### src/rtl/imem_ctrl_pkg.sv
// imem_ctrl_pkg
// Shared definitions for the instruction-memory load controller and the
// fetch stage: session FSM state encoding, default load base address
// (also the core's reset PC) and largest legal session length.
// Ports: none (package).
package imem_ctrl_pkg;

   typedef enum logic [1:0] {
      ST_IDLE    = 2'd0,
      ST_LOAD    = 2'd1,
      ST_FLUSH   = 2'd2,
      ST_RELEASE = 2'd3
   } state_e;

   localparam logic [31:0] IMEM_BASE_ADDR = 32'h0000_0020;
   localparam int unsigned IMEM_MAX_WORDS = 32'd1024;

   // A session length is usable when it is non-zero and fits the memory window.
   function automatic logic len_is_legal(input logic [31:0] len,
                                         input int unsigned max_words);
      return (len != 32'd0) && (len <= max_words);
   endfunction

endpackage

### src/rtl/imem_addr_gen.sv
// imem_addr_gen
// Word counter for a load session plus the write-address adder.
// Ports:
//   clk, rst     : clock, asynchronous active-low reset
//   clr          : zero the counter (session start)
//   inc          : advance the counter by one word (accepted handshake)
//   count        : words accepted so far in this session
//   addr         : BASE_ADDR + count, wrapping modulo 2^ADDR_W
module imem_addr_gen #(
   parameter int                ADDR_W    = 32,
   parameter int                LEN_W     = 16,
   parameter logic [ADDR_W-1:0] BASE_ADDR = {ADDR_W{1'b0}}
) (
   input  logic              clk,
   input  logic              rst,
   input  logic              clr,
   input  logic              inc,
   output logic [LEN_W-1:0]  count,
   output logic [ADDR_W-1:0] addr
);

   logic [LEN_W-1:0] count_q;
   logic [LEN_W-1:0] count_d;

   // Next counter value; clear wins over increment.
   always_comb begin
      count_d = count_q;
      if (clr) begin
         count_d = {LEN_W{1'b0}};
      end else if (inc) begin
         count_d = count_q + LEN_W'(1);
      end else begin
         count_d = count_q;
      end
   end

   // Counter register.
   always_ff @(posedge clk or negedge rst) begin
      if (!rst) begin
         count_q <= {LEN_W{1'b0}};
      end else begin
         count_q <= count_d;
      end
   end

   assign count = count_q;
   // Word addressing: the counter is zero-extended and the sum wraps naturally.
   assign addr  = BASE_ADDR + ADDR_W'(count_q);

endmodule

### src/rtl/imem_load_ctrl.sv
// imem_load_ctrl
// Owns the instruction-memory write port and the fetch-stall / PC-load path.
// A session writes load_len words from the ld_* stream to consecutive
// addresses from BASE_ADDR, then pulses pc_load to BASE_ADDR and releases
// fetch.
// Ports:
//   clk, rst                     : clock, asynchronous active-low reset
//   load_start, load_len         : session request and its word count
//   ld_valid, ld_data, ld_ready  : loader word stream
//   mem_we, mem_waddr, mem_wdata : registered instruction-memory write port
//   fetch_stall                  : freeze PC/fetch until a load has completed
//   pc_load, pc_load_val         : one-cycle PC overwrite to BASE_ADDR
//   busy, done, err              : session status
module imem_load_ctrl
   import imem_ctrl_pkg::*;
#(
   parameter int                ADDR_W    = 32,
   parameter int                DATA_W    = 16,
   parameter logic [ADDR_W-1:0] BASE_ADDR = ADDR_W'(IMEM_BASE_ADDR),
   parameter int unsigned       MAX_WORDS = IMEM_MAX_WORDS,
   parameter int                LEN_W     = 16
) (
   input  logic              clk,
   input  logic              rst,
   input  logic              load_start,
   input  logic [LEN_W-1:0]  load_len,
   input  logic              ld_valid,
   input  logic [DATA_W-1:0] ld_data,
   output logic              ld_ready,
   output logic              mem_we,
   output logic [ADDR_W-1:0] mem_waddr,
   output logic [DATA_W-1:0] mem_wdata,
   output logic              fetch_stall,
   output logic              pc_load,
   output logic [ADDR_W-1:0] pc_load_val,
   output logic              busy,
   output logic              done,
   output logic              err
);

   state_e              state_q,     state_d;
   logic [LEN_W-1:0]    len_q,       len_d;
   logic                loaded_q,    loaded_d;
   logic                done_q,      done_d;
   logic                err_q,       err_d;
   logic                ld_ready_q,  ld_ready_d;
   logic                busy_q,      busy_d;
   logic                stall_q,     stall_d;
   logic                pc_load_q,   pc_load_d;
   logic                mem_we_q,    mem_we_d;
   logic [ADDR_W-1:0]   mem_waddr_q, mem_waddr_d;
   logic [DATA_W-1:0]   mem_wdata_q, mem_wdata_d;

   logic                hs_s;
   logic                last_s;
   logic                cnt_clr_s;
   logic                cnt_inc_s;
   logic [LEN_W-1:0]    cnt_s;
   logic [ADDR_W-1:0]   addr_s;

   imem_addr_gen #(
      .ADDR_W    (ADDR_W),
      .LEN_W     (LEN_W),
      .BASE_ADDR (BASE_ADDR)
   ) u_addr_gen (
      .clk   (clk),
      .rst   (rst),
      .clr   (cnt_clr_s),
      .inc   (cnt_inc_s),
      .count (cnt_s),
      .addr  (addr_s)
   );

   assign hs_s   = ld_valid & ld_ready_q;
   assign last_s = ((cnt_s + LEN_W'(1)) == len_q);

   // Session FSM next state, write-register capture and status flags.
   always_comb begin
      state_d     = state_q;
      len_d       = len_q;
      loaded_d    = loaded_q;
      done_d      = done_q;
      err_d       = err_q;
      mem_we_d    = 1'b0;
      mem_waddr_d = mem_waddr_q;
      mem_wdata_d = mem_wdata_q;
      cnt_clr_s   = 1'b0;
      cnt_inc_s   = 1'b0;
      case (state_q)
         ST_IDLE: begin
            if (load_start) begin
               done_d = 1'b0;
               if (len_is_legal(32'(load_len), MAX_WORDS)) begin
                  state_d   = ST_LOAD;
                  len_d     = load_len;
                  err_d     = 1'b0;
                  cnt_clr_s = 1'b1;
               end else begin
                  // Rejected request: loaded and fetch_stall stay as they are.
                  err_d = 1'b1;
               end
            end else begin
               state_d = ST_IDLE;
            end
         end
         ST_LOAD: begin
            if (hs_s) begin
               mem_we_d    = 1'b1;
               mem_waddr_d = addr_s;
               mem_wdata_d = ld_data;
               cnt_inc_s   = 1'b1;
               if (last_s) begin
                  state_d = ST_FLUSH;
               end else begin
                  state_d = ST_LOAD;
               end
            end else begin
               state_d = ST_LOAD;
            end
         end
         ST_FLUSH: begin
            // The last captured word is on the write port during this cycle.
            state_d = ST_RELEASE;
         end
         ST_RELEASE: begin
            state_d  = ST_IDLE;
            loaded_d = 1'b1;
            done_d   = 1'b1;
         end
         default: begin
            state_d = ST_IDLE;
         end
      endcase
      // Outputs are decoded from the next state so they are registered.
      ld_ready_d = (state_d == ST_LOAD);
      busy_d     = (state_d != ST_IDLE);
      stall_d    = ~loaded_d | busy_d;
      pc_load_d  = (state_d == ST_RELEASE);
   end

   // State, status and write-port registers.
   always_ff @(posedge clk or negedge rst) begin
      if (!rst) begin
         state_q     <= ST_IDLE;
         len_q       <= {LEN_W{1'b0}};
         loaded_q    <= 1'b0;
         done_q      <= 1'b0;
         err_q       <= 1'b0;
         ld_ready_q  <= 1'b0;
         busy_q      <= 1'b0;
         stall_q     <= 1'b1;
         pc_load_q   <= 1'b0;
         mem_we_q    <= 1'b0;
         mem_waddr_q <= {ADDR_W{1'b0}};
         mem_wdata_q <= {DATA_W{1'b0}};
      end else begin
         state_q     <= state_d;
         len_q       <= len_d;
         loaded_q    <= loaded_d;
         done_q      <= done_d;
         err_q       <= err_d;
         ld_ready_q  <= ld_ready_d;
         busy_q      <= busy_d;
         stall_q     <= stall_d;
         pc_load_q   <= pc_load_d;
         mem_we_q    <= mem_we_d;
         mem_waddr_q <= mem_waddr_d;
         mem_wdata_q <= mem_wdata_d;
      end
   end

   assign ld_ready    = ld_ready_q;
   assign mem_we      = mem_we_q;
   assign mem_waddr   = mem_waddr_q;
   assign mem_wdata   = mem_wdata_q;
   assign fetch_stall = stall_q;
   assign pc_load     = pc_load_q;
   assign pc_load_val = BASE_ADDR;
   assign busy        = busy_q;
   assign done        = done_q;
   assign err         = err_q;

endmodule

### config.mk
export PLATFORM = ihp-sg13g2
export DESIGN_NAME = imem_load_ctrl
export DESIGN_NICKNAME = d
export VERILOG_FILES = /design/src/rtl/imem_ctrl_pkg.sv /design/src/rtl/imem_addr_gen.sv /design/src/rtl/imem_load_ctrl.sv
export SDC_FILE = /design/constraint.sdc
export NUM_CORES = 1
export LEC_CHECK = 0
export BUFFER_PORTS_ARGS = -buffer_cell sg13g2_buf_4
export CAP_MARGIN = 5
export CORE_UTILIZATION = 54
export CTS_BUF_LIST = sg13g2_buf_4 sg13g2_buf_8
export CTS_CLUSTER_DIAMETER = 100
export CTS_CLUSTER_SIZE = 6
export DETAILED_ROUTE_END_ITERATION = 7
export GPL_ROUTABILITY_DRIVEN = 0
export PLACE_DENSITY = 0.83
export SLEW_MARGIN = 25
export SYNTH_ARGS = -nofsm -noshare
export SYNTH_HDL_FRONTEND = slang
export SYNTH_SLANG_ARGS = --single-unit
### constraint.sdc
create_clock -name clk -period 1.95 [get_ports clk]
set_input_delay 0.2925 -clock clk [delete_from_list [all_inputs] [get_ports clk]]
set_output_delay 0.2925 -clock clk [all_outputs]
set_load 0.02 [all_outputs]
After elaboration in Yosys (flattened, before gate mapping)
Cells that the tools add are included.
{"block": "totals", "output_inout_bits": 87, "in_bits": 36, "elab_cells": 52, "mem_count": 0, "mem_bits_rw": 0, "romBits": 0, "latch_bits": 0, "regBits": 90}
{"block": "classes", "bitwise": 3, "multipliers": 0, "n_addsub": 2, "shift": 0, "magnitude_cmp": 1, "div_mod_pow": 0, "n_eq_ne": 7, "muxes": 16, "n_reduce_logical": 10}
{"cell": "2-to-1 mux 16 bit", "n": 2}
{"cell": "adder 6 x 16 -> 17 bit, first input constant", "n": 1}
{"cell": "adder 16 x 1 -> 16 bit, second input constant", "n": 1}
{"cell": "equality test 16 bit", "n": 1}
{"cell": "<= comparator 16 x 11 -> 1 bit, second input constant", "n": 1}
{"cell": "nonzero test 16 bit", "n": 1}
{"cell": "2-to-1 mux 1 bit", "n": 8}
{"cell": "2-to-1 mux 2 bit", "n": 4}
{"cell": "one-hot mux 2 bit (4 select lines)", "n": 1}
{"cell": "equality test 2 bit, second input constant", "n": 3}
{"cell": "AND reduction 2 bit", "n": 3}
{"cell": "nonzero test 2 bit", "n": 3}
{"cell": "equality test 2 x 1 -> 1 bit, second input constant", "n": 2}
{"cell": "AND reduction 3 bit", "n": 1}
{"cell": "logical NOT 2 bit", "n": 1}
{"cell": "!= test 2 bit, second input constant", "n": 1}
{"cell": "one-hot mux 1 bit (2 select lines)", "n": 1}
{"cell": "AND 1 bit", "n": 1}
{"cell": "logical AND 1 bit", "n": 1}
{"cell": "NOT 1 bit", "n": 1}
{"cell": "OR 1 bit", "n": 1}

Longest topological paths before layout
Gate-level depths: netlist of the first run.
{"block": "logic_depth", "ltp_word": 7, "ltp_mapped": 8, "depth_no_buf": 7}

By module
Synthesis of the first run repeated with hierarchy kept, for this count alone.
{"block": "hier_totals", "cells_unflattened": 441, "area_unflattened_um2": 8329.8}
{"module": "imem_load_ctrl", "seq_area_each_um2": 3625.2, "cells_per_inst": 320, "area_per_inst_um2": 6499.0, "n_inst": 1}
{"module": "imem_addr_gen", "seq_area_each_um2": 783.8, "cells_per_inst": 121, "area_per_inst_um2": 1830.7, "n_inst": 1}

Worst setup path before layout of the first run
OpenSTA, ideal clock, no wires.
{"block": "synth_path", "kind": "register -> register", "from": "reg u_addr_gen.count_q[11], in the netlist u_addr_gen.count[11]", "to": "reg state_q[1]", "arrival_ps": 1236, "path_slack_ps": 597, "required_ps": 1833, "period_less_slack_ps": 1353, "n_path_buf": 0, "path_stages_with_launch": 7, "setup_time_ps": 117, "cell_sequence": "dfrbpq_1 > nand4_1 > nor4_1 > mux2_1 > nor2_1 > and4_2 > a21o_1"}
{"block": "synth_between", "elab_chain_cells": 5}
{"element": "start: declaration", "line": "imem_addr_gen.sv:22", "rtl": "logic [LEN_W-1:0] count_q;"}
{"element": "start signal: assignment", "line": "imem_addr_gen.sv:40", "rtl": "count_q <= {LEN_W{1'b0}};"}
{"element": "start signal: assignment", "line": "imem_addr_gen.sv:42", "rtl": "count_q <= count_d;"}
{"element": "adder 16 x 1 -> 16 bit", "line": "imem_load_ctrl.sv:75", "rtl": "assign last_s = ((cnt_s + LEN_W'(1)) == len_q);"}
{"element": "equality test 16 bit", "line": "imem_load_ctrl.sv:75"}
{"element": "2-to-1 mux 2 bit", "line": "imem_load_ctrl.sv:112", "rtl": "if (last_s) begin"}
{"element": "2-to-1 mux 2 bit", "line": "imem_load_ctrl.sv:107", "rtl": "if (hs_s) begin"}
{"element": "one-hot mux 2 bit (4 select lines)", "line": "imem_load_ctrl.sv:89", "rtl": "case (state_q)"}
{"element": "via state_d[1]", "line": "imem_load_ctrl.sv:41", "rtl": "state_e state_q, state_d;"}
{"element": "end signal: assignment", "line": "imem_load_ctrl.sv:157", "rtl": "state_q <= state_d;"}
{"element": "end: declaration", "line": "imem_load_ctrl.sv:41"}
The timed path passes the listed nets, and every way through them passes these cells.
A chain may end at the register's enable or synchronous reset.

Worst setup path in the final report of the first run
{"block": "layout_path", "from": "reg u_addr_gen.count_q[1], in the netlist u_addr_gen.count[1]", "to": "reg state_q[1]"}
Same word-level chain as after synthesis.

==> impl_metrics.json, run 1 <==
{
  "p_leak_nw": 330,
  "yosys.area_share.simple": 0.172,
  "clk_path_buf_depth": 2,
  "reg2reg_slack_ps": 360,
  "grtUsageTotal": 0.0806,
  "crit_fanout": 8,
  "mappedNetlistArea_um2": 7130,
  "swShare": 0.221,
  "cts_resized": 0,
  "worst_pin_slew_ps": 308,
  "crit_chain": "nand4_1, buf_1, nor4_1, mux2_1, nor2_1, and4_2, a21o_1",
  "syn_area_per_cell_um2": 18.1,
  "ff2ff_path_depth": 7,
  "worst-path-stages": 7,
  "synth_mux_area_frac": 0.104,
  "ys_ff_latch": 75,
  "placed_area_um2": 8200,
  "hold_violations": 0,
  "synthCells": 393,
  "r2r-end": "state_q[1]",
  "post-cts-setup-buffers": 0,
  "whs_ps": 149,
  "overflow": 0,
  "synth_xor_area_frac": 0.0794,
  "clock_latency_ps": 330,
  "synth_seq_area_share": 0.516,
  "synth.distinct_cells": 34,
  "vias_per_cell": 5.64,
  "power.share.clock": 0.228,
  "die_h_um": 150,
  "antenna_found_initial": 0,
  "grt_max_degree": 17,
  "cts_hold_buf": 0,
  "p_int_mw": 3.49,
  "layout_commonest_cell": "buf_4",
  "r2r-start": "u_addr_gen.count[1]",
  "maxSlewHeadroom": 0.877,
  "final_nets": 534,
  "start_kind": "flop",
  "cts-htree-levels": 4,
  "status": "finished, violations left",
  "drv_cap": 0,
  "syn_to_final_growth_pct": 20.9,
  "violations": "max-fanout violations",
  "io_pins": 123,
  "final_antenna_net_count": 0,
  "clkSinkCount": 75,
  "die_area_um2": 22500,
  "report.power.total_mw": 4.48,
  "cp_data_arrival_time_ps": 1810,
  "vias": 2828,
  "cts_root_buf": "buf_4",
  "taps": 0,
  "clock.fmax_ghz": 0.627,
  "synth-compound-area-share": 0.0372,
  "rows": 30,
  "portBuffers": 75,
  "clk_transition_reported_paths_ps": 30,
  "finalSetupTns_ps": 0,
  "hold_start": "ld_data[3]",
  "crit_slowest_cell": "dfrbpq_1",
  "critPathRequiredTime_ps": 2170,
  "seq_power_share": 0.569,
  "die_width_um": 150,
  "dr.pass1.iters": 4,
  "setup_viol": 0,
  "max-vdd-ir-drop_v": 0.00385,
  "holdPathEnd": "mem_wdata[3]",
  "core_area_um2": 13000,
  "drcViolationCount": 0,
  "worstHoldPathType": "primary input to flop",
  "layout_common_cells": "buf_4 (76), dfrbpq_1 (75), tielo (46)",
  "skew_ps": 6.32,
  "hold_depth": 2,
  "cts_tree": "done",
  "first_global_vias": 3027,
  "initial_core_util": 0.550,
  "slowest_delay_ps": 300,
  "comb_power_share": 0.204,
  "final.min_clock_period_ps": 1590,
  "route.final.wire_length_um": 12800,
  "crit_family": "simple AND/OR/NAND/NOR gates",
  "grt_pass1_wl_um": 20200,
  "path_buf_inv": 1,
  "drv_fanout": 1,
  "multiInputGateArea_um2": 2800,
  "slew_viol_final": 0,
  "path_class": "flop to flop",
  "dpl.hpwl_um": 10400,
  "final_cell_area_um2": 8620,
  "drive_gt1_frac": 0.198,
  "regArea_um2": 3670,
  "synth_comb_area_leader": "simple AND/OR/NAND/NOR gates",
  "power_density_nw_per_um2": 520,
  "drtIter0Drc": 165,
  "yosys_warnings": 1,
  "worstSetupEndpointType": "flop",
  "power_switching_uw": 992,
  "wl_per_cell_um": 25.6,
  "cts_made_buffers": 17,
  "rsz0062_at_grt": "false",
  "antenna_cells": 0,
  "nFillCells": 617,
  "final.period_utilization": 0.817
}
==> cells by family after synthesis <==
family,after synthesis
other cells,2
buf+inv,74
simple gates,135
mux,41
xor+xnor,39
compound gates,27
flops,75
==> cells in the mapped netlist <==
cell      number  area share
buf_1         57       0.058
xnor2_1       19       0.039
or2_1          2      0.0025
nor2_2         2      0.0031
a21o_1         4      0.0071
nor3_2         1      0.0023
nor4_1         7       0.011
buf_4          4      0.0081
and2_1         6      0.0076
nand2_1       26       0.026
inv_1          6      0.0046
tielo          1      0.0010
dfrbpq_1      75        0.52
nand3b_1       3      0.0053
or4_1          1      0.0020
or3_1          3      0.0053
nand4_1       11       0.017
nor2_1        32       0.033
buf_8          5       0.017
nor3_1         5      0.0064
buf_2          2      0.0025
a22oi_1        3      0.0046
nor2b_1       10       0.013
a21oi_1        1      0.0013
and4_2         1      0.0023
nand2b_1      10       0.013
nand3_1       11       0.014
o21ai_1       19       0.024
nor4_2         1      0.0031
and3_1         2      0.0036
tiehi          1      0.0010
and4_1         1      0.0020
xor2_1        20       0.041
mux2_1        41        0.10
==> per-stage QoR <==
step	setup WS [ps]	util	std cells
6_report	356	0.665	501
4_1_cts	366	0.665	501
3_5_place_dp	304	0.633	479
3_3_place_gp	332	0.633	479
2_1_floorplan	597	-	438
5_1_grt	271	0.665	501
==> layer usage <==
| metal | vias to the layer above | GRT usage | wire length [um] |
|---|---|---|---|
| Metal4 | 10 | 0.000824 | 270 |
| Metal3 | 60 | 0.121 | 5180 |
| Metal2 | 1259 | 0.210 | 7300 |
| Metal1 | 1499 | - | - |
| Metal5 | - | 0 | 63 |
==> power by group through the flow <==
stage | combinational (mW) | sequential (mW) | clock, mW
3_5_place_dp | 0.913 | 2.57 | 0
5_1_grt | 0.990 | 2.57 | 1.11
2_1_floorplan | 0.526 | 2.62 | 0
6_report | 0.913 | 2.55 | 1.02
3_3_place_gp | 0.893 | 2.56 | 0
4_1_cts | 0.917 | 2.55 | 1.04
==> worst max-delay path by stage <==
| stage | start | end |
|---|---|---|
| after floorplan | u_addr_gen.count[11] | state_q[1] |
| after detailed placement | load_len[3] | len_q[7] |
| after global placement | load_len[3] | len_q[0] |
| final | u_addr_gen.count[1] | state_q[1] |
| after CTS | u_addr_gen.count[3] | state_q[1] |
| after global routing | u_addr_gen.count[1] | state_q[1] |
==> cell type report <==
cell class	count	share of cell area
inverter	6	0.00379
multi-input combinational	242	0.325
clock buffer	17	0.0455
sequential	75	0.426
timing repair buffer	109	0.157
tie	47	0.0396
clock inverter	5	0.00316
==> flip-flops by register name, summed over array words and instances (netlist names) <==
register	count
busy	1
done	1
err	1
fetch_stall	1
ld_ready	1
len_q	16
loaded_q	1
mem_waddr	17
mem_wdata	16
mem_we	1
pc_load	1
state_q	2
u_addr_gen.count	16
Power figures use the tool's default switching activity.
==> inputs of run 2 (changes only) <==
--- a/config.mk
+++ b/config.mk
@@ -5,15 +5,16 @@
 export SDC_FILE = /design/constraint.sdc
 export NUM_CORES = 1
 export LEC_CHECK = 0
+export ABC_AREA = 1
 export BUFFER_PORTS_ARGS = -buffer_cell sg13g2_buf_4
 export CAP_MARGIN = 5
-export CORE_UTILIZATION = 54
+export CORE_UTILIZATION = 49
 export CTS_BUF_LIST = sg13g2_buf_4 sg13g2_buf_8
 export CTS_CLUSTER_DIAMETER = 100
 export CTS_CLUSTER_SIZE = 6
 export DETAILED_ROUTE_END_ITERATION = 7
 export GPL_ROUTABILITY_DRIVEN = 0
-export PLACE_DENSITY = 0.83
+export PLACE_DENSITY = 0.8
 export SLEW_MARGIN = 25
 export SYNTH_ARGS = -nofsm -noshare
 export SYNTH_HDL_FRONTEND = slang
==> constraint.sdc (replaced) <==
create_clock -name clk -period 1.3 [get_ports clk]
set_input_delay 0.195 -clock clk [delete_from_list [all_inputs] [get_ports clk]]
set_output_delay 0.195 -clock clk [all_outputs]
set_load 0.02 [all_outputs]
==> impl_metrics.json, run 2 <==
{
  "status": "finished, violations left",
  "violations": "max-fanout violations, negative setup slack",
  "yosys_warnings": 1,
  "antenna_found_initial": 0,
  "drtIter0Drc": 288,
  "final.period_utilization": 1.16,
  "max-vdd-ir-drop_v": 0.0361,
  "slew_viol_final": 0,
  "yosys-top-cells-count": "nand2_1 (83), dfrbpq_1 (75), buf_1 (58)",
  "yosysTopAreaCellShare": 0.531,
  "worstHoldPathType": "primary input to flop",
  "synth_seq_area_share": 0.531,
  "skew_ps": 6.41,
  "start_kind": "flop",
  "ys_ff_latch": 75,
  "drv_fanout": 1,
  "vias": 3510,
  "power_density_nw_per_um2": 946,
  "clk_path_buf_depth": 2,
  "cts-htree-levels": 4,
  "syn_area_per_cell_um2": 15.3,
  "placed_area_um2": 8840,
  "wl_per_cell_um": 22.3,
  "layout_common_cells": "buf_1 (103), buf_4 (82), nand2_1 (75)",
  "initial_core_util": 0.498,
  "cts_root_buf": "buf_4",
  "final_nets": 695,
  "clkSinkCount": 75,
  "drv_cap": 0,
  "clock_latency_ps": 330,
  "die_width_um": 154,
  "core_area_um2": 13900,
  "critPathRequiredTime_ps": 1520,
  "cts_tree": "done",
  "hold_violations": 0,
  "clock.fmax_ghz": 0.660,
  "antenna_cells": 0,
  "crit_fanout": 6,
  "route.final.wire_length_um": 15000,
  "dr.pass1.iters": 4,
  "ys.flop_type": "dfrbpq_1",
  "cp_data_arrival_time_ps": 1740,
  "grt_pass1_wl_um": 23500,
  "layout_commonest_cell": "buf_1",
  "hold_start": "load_len[5]",
  "netlist_top_cells_area": "dfrbpq_1 (53%), nand2_1 (8.7%), buf_1 (6.1%)",
  "maxSlewHeadroom": 0.910,
  "synthCells": 453,
  "yosysMostFrequentCell": "nand2_1",
  "report.power.total_mw": 8.97,
  "vias_per_cell": 5.22,
  "final_cell_area_um2": 9480,
  "dpl.hpwl_um": 12000,
  "drive_gt1_frac": 0.213,
  "grt_max_degree": 17,
  "die_h_um": 154,
  "grtUsageTotal": 0.0874,
  "rsz0062_at_grt": "true",
  "die_area_um2": 23700,
  "path_class": "flop to flop",
  "cts_made_buffers": 17,
  "yosysTopAreaCell": "dfrbpq_1",
  "largest_register_ffs": 17,
  "holdPathEnd": "len_q[5]",
  "r2r-start": "u_addr_gen.count[2]",
  "setup_viol": 5,
  "worst_pin_slew_ps": 225,
  "overflow": 0,
  "rows": 31,
  "portBuffers": 75,
  "syn_to_final_growth_pct": 37.0,
  "synth.distinct_cells": 26,
  "p_leak_nw": 346,
  "final.min_clock_period_ps": 1510,
  "ff2ff_path_depth": 14,
  "dpl.cell_count": 632,
  "clk_transition_reported_paths_ps": 40,
  "taps": 0,
  "worstSetupEndpointType": "flop",
  "first_global_vias": 3634,
  "r2r-end": "busy",
  "io_pins": 123,
  "fin_ws_ps": -214,
  "reg2reg_slack_ps": -210,
  "mappedNetlistArea_um2": 6920,
  "hold_depth": 3,
  "final_cell_count_no_fill": 672,
  "drcViolationCount": 0,
  "final_antenna_net_count": 0
}
==> run 2: changes by cell type in the layout (fill, tap and decap cells not counted), moves of 8 or more <==
| cell | previous run | this run |
|---|---|---|
| a21oi_1 | 1 | 20 |
| buf_1 | 32 | 103 |
| o21ai_1 | 19 | 30 |
| buf_2 | 1 | 11 |
| inv_1 | 11 | 59 |
| mux2_1 | 41 | 21 |
| nand2_2 | 0 | 19 |
| nor2b_1 | 10 | 2 |
| xnor2_1 | 19 | 2 |
| xor2_1 | 20 | 1 |
| nand2_1 | 26 | 75 |
| nand3_1 | 11 | 42 |
==> run 2: what timing repair did <==
action / 4_1_cts / 5_1_grt
setup buffers: 5 / 2
endpoints found under the setup margin: 5 / 12
cloned: 0 / 0
pin swaps: 4 / 5
hold buffers: 0 / 1
hold endpoints to repair: 0 / 1
resized for setup: 6 / 14
==> run 2: power breakdown <==
part | switching (mW) | internal [mW]
Clock | 0.642 | 0.962
Combinational | 1.52 | 1.36
Sequential | 0.302 | 4.19
==> run 2: stage by stage <==
stage | utilization | setup TNS [ps] | setup slack, ps | hold slack (ps)
floorplan | - | -635 | -184 | 265
global placement | 0.636 | -821 | -173 | 280
detailed placement | 0.636 | -1080 | -218 | 284
CTS | 0.674 | -713 | -172 | 14.6
global route | 0.683 | -1640 | -355 | 3.82
finish | 0.683 | -916 | -214 | 29.4
==> run 2: worst max-delay path by stage <==
stage,from,endpoint,slack (ps),depth (start not counted)
after global routing,u_addr_gen.count[2],fetch_stall,-360,13
after global placement,u_addr_gen.count[0],fetch_stall,-170,13
after CTS,u_addr_gen.count[1],busy,-170,14
after detailed placement,u_addr_gen.count[5],busy,-220,13
final,u_addr_gen.count[2],busy,-210,14
after floorplan,u_addr_gen.count[0],busy,-180,12
==> run 2: cells by family (layout without fill, tap and decap cells) <==
| logic type | count (synthesis) | in the layout | share of synthesized area |
|---|---|---|---|
| simple gates | 195 | 195 | 0.235 |
| buf+inv | 104 | 278 | 0.0996 |
| flops | 75 | 75 | 0.531 |
| compound gates | 53 | 53 | 0.0710 |
| mux | 21 | 21 | 0.0550 |
| xor+xnor | 3 | 3 | 0.00629 |
| other cells | 2 | 47 | 0.00210 |
==> run 2: worst max-delay path: stages (launching register included) <==
cell	delay, ps
dfrbpq_1	190
nand3_1	170
nor3_2	150
buf_8	120
buf_2	90
nand3_1	120
nand2_2	70
nand2_2	50
nand2_1	50
nand2_2	60
nor2_2	70
nand2_2	60
nand2_2	40
nand2_2	60
or2_1	110
==> run 2: metal layers <==
metal,share of wire,track usage,vias up,routed length (um)
Metal5,0.00080,0,-,12
Metal4,0.034,0.000966,2,513
Metal3,0.47,0.144,96,7070
Metal2,0.49,0.212,1527,7390
Metal1,-,-,1885,-
==> run 2: cell type report <==
| class | instances | area, um2 |
|---|---|---|
| tie | 47 | 341 |
| multi-input combinational | 272 | 2590 |
| inverter | 45 | 247 |
| timing repair buffer | 201 | 2160 |
| clock buffer | 17 | 392 |
| fill | 657 | 4410 |
| sequential | 75 | 3680 |
| clock inverter | 15 | 81.6 |
==> inputs of run 3 (changes only) <==
--- a/config.mk
+++ b/config.mk
@@ -5,16 +5,16 @@
 export SDC_FILE = /design/constraint.sdc
 export NUM_CORES = 1
 export LEC_CHECK = 0
-export ABC_AREA = 1
+export ABC_AREA = 0
 export BUFFER_PORTS_ARGS = -buffer_cell sg13g2_buf_4
 export CAP_MARGIN = 5
-export CORE_UTILIZATION = 49
+export CORE_UTILIZATION = 54
 export CTS_BUF_LIST = sg13g2_buf_4 sg13g2_buf_8
 export CTS_CLUSTER_DIAMETER = 100
 export CTS_CLUSTER_SIZE = 6
 export DETAILED_ROUTE_END_ITERATION = 7
 export GPL_ROUTABILITY_DRIVEN = 0
-export PLACE_DENSITY = 0.8
+export PLACE_DENSITY = 0.83
 export SLEW_MARGIN = 25
 export SYNTH_ARGS = -nofsm -noshare
 export SYNTH_HDL_FRONTEND = slang
==> constraint.sdc (replaced) <==
create_clock -name clk -period 1.55 [get_ports clk]
set_input_delay 0.2325 -clock clk [delete_from_list [all_inputs] [get_ports clk]]
set_output_delay 0.2325 -clock clk [all_outputs]
set_load 0.02 [all_outputs]
==> impl_metrics.json, run 3 (same netlist as run 1, synthesis figures left out) <==
{
  "status": "finished, violations left",
  "violations": "max-fanout violations",
  "endpoint": "state_q[1]",
  "start_kind": "flop",
  "rsz0062_at_grt": "false",
  "worstSetupEndpointType": "flop",
  "grt_max_degree": 17,
  "die_h_um": 150,
  "comb_power_share": 0.218,
  "route.final.wire_length_um": 13400,
  "drv_fanout": 1,
  "final.period_utilization": 0.951,
  "cts_resized": 0,
  "drive_gt1_frac": 0.203,
  "power_switching_mw": 1.27,
  "clock.fmax_ghz": 0.679,
  "setup_viol": 0,
  "antenna_cells": 0,
  "swShare": 0.223,
  "hold_violations": 0,
  "die_width_um": 150,
  "worst_pin_slew_ps": 277,
  "cp_data_arrival_time_ps": 1690,
  "post-cts-setup-buffers": 0,
  "vias_per_cell": 5.48,
  "dp_slack_ps": 79.5,
  "power_density_nw_per_um2": 649,
  "grtUsageTotal": 0.0838,
  "crit_path_start": "u_addr_gen.count[5]",
  "layout_common_cells": "buf_4 (79), dfrbpq_1 (75), tielo (46)",
  "r2r-start": "u_addr_gen.count[5]",
  "vias": 2854,
  "crit_fanout": 8,
  "first_global_vias": 3033,
  "clkSinkCount": 75,
  "overflow": 0,
  "layout_commonest_cell": "buf_4",
  "placed_area_um2": 8320,
  "power.share.clock": 0.227,
  "antenna_found_initial": 0,
  "core_area_um2": 13000,
  "clk_path_buf_depth": 2,
  "clk_transition_reported_paths_ps": 40,
  "fin_ws_ps": 76.5,
  "cts_root_buf": "buf_4",
  "dpl.hpwl_um": 10700,
  "skew_ps": 7.89,
  "cts_made_buffers": 17,
  "taps": 0,
  "syn_to_final_growth_pct": 23.4,
  "final_cell_area_um2": 8790,
  "final_antenna_net_count": 0,
  "ff2ff_path_depth": 6,
  "reg2reg_slack_ps": 80,
  "finalSetupTns_ps": 0,
  "final.min_clock_period_ps": 1470,
  "path_class": "flop to flop",
  "cts_tree": "done",
  "io_pins": 123,
  "drtIter0Drc": 163,
  "rows": 30,
  "seq_power_share": 0.555,
  "grt_pass1_wl_um": 20800,
  "p_int_mw": 4.43,
  "die_area_um2": 22500,
  "cts-htree-levels": 4,
  "slew_viol_final": 0,
  "largest_register_ffs": 17,
  "wl_per_cell_um": 25.7,
  "initial_core_util": 0.550,
  "final_nets": 554,
  "drv_cap": 0,
  "drcViolationCount": 0,
  "critPathRequiredTime_ps": 1760,
  "r2r-end": "state_q[1]",
  "worstHoldPathType": "primary input to flop",
  "cts_hold_buf": 0,
  "maxSlewHeadroom": 0.890,
  "dr.pass1.iters": 4,
  "portBuffers": 75,
  "p_leak_nw": 325,
  "clock_latency_ps": 330,
  "max-vdd-ir-drop_v": 0.00533
}
run 3: changes by cell type in the layout (fill, tap and decap cells not counted), moves of 6 or more:
cell | previous run | this run
nor2b_1 | 2 | 10
xnor2_1 | 2 | 19
o21ai_1 | 30 | 19
nand2_2 | 19 | 0
a21oi_1 | 20 | 1
mux2_1 | 21 | 41
nand2_1 | 75 | 26
inv_1 | 59 | 11
and2_1 | 0 | 6
xor2_1 | 1 | 20
nand3_1 | 42 | 11
nor2_1 | 26 | 32
buf_1 | 103 | 45
buf_2 | 11 | 5
run 3: final cells by class:
type,instances,area (um2)
Timing Repair Buffer,129,1530
Multi-Input combinational cell,242,2800
Clock buffer,17,392
Sequential cell,75,3670
Fill cell,602,4160
Tie cell,47,341
Inverter,6,32.7
Clock inverter,5,27.2
run 3: how the worst min path moves through the flow:
| stage | slack (ps) | cells past startpoint | endpoint | from |
|---|---|---|---|---|
| floorplan | 260 | 1 | len_q[13] | len_q[13] |
| global placement | 270 | 1 | loaded_q | loaded_q |
| detailed placement | 270 | 1 | len_q[13] | len_q[13] |
| CTS | 80 | 2 | mem_wdata[2] | ld_data[2] |
| global route | 60 | 2 | mem_wdata[11] | ld_data[11] |
| finish | 90 | 2 | mem_wdata[5] | ld_data[5] |
run 3: metrics by stage:
stage / util / hold slack [ps] / std cells / power [mW]
6_report: 0.679 / 94.6 / 521 / 5.70
5_1_grt: 0.679 / 61.9 / 521 / 5.94
4_1_cts: 0.675 / 77.9 / 515 / 5.72
3_5_place_dp: 0.642 / 274 / 493 / 4.41
3_3_place_gp: 0.642 / 270 / 493 / 4.37
2_1_floorplan: - / 260 / 438 / 3.96
run 3: power groups by stage:
| stage | registers, mW | logic, mW | clock network [mW] |
|---|---|---|---|
| 2_1_floorplan | 3.29 | 0.662 | 0 |
| 3_3_place_gp | 3.18 | 1.19 | 0 |
| 3_5_place_dp | 3.19 | 1.21 | 0 |
| 4_1_cts | 3.17 | 1.23 | 1.32 |
| 5_1_grt | 3.19 | 1.35 | 1.40 |
| 6_report | 3.17 | 1.24 | 1.29 |
run 3: per-layer routing:
metal / GRT usage / wire length, um
Metal3: 0.121 / 5150
Metal5: 0 / 12
Metal4: 0.000824 / 356
Metal2: 0.225 / 7880
run 3: critical path, cell delays in order (launching register included):
cell	delay [ps]
dfrbpq_1	280
nand3_1	210
nor4_1	230
mux2_1	220
nor3_2	90
and4_2	210
a21o_1	110
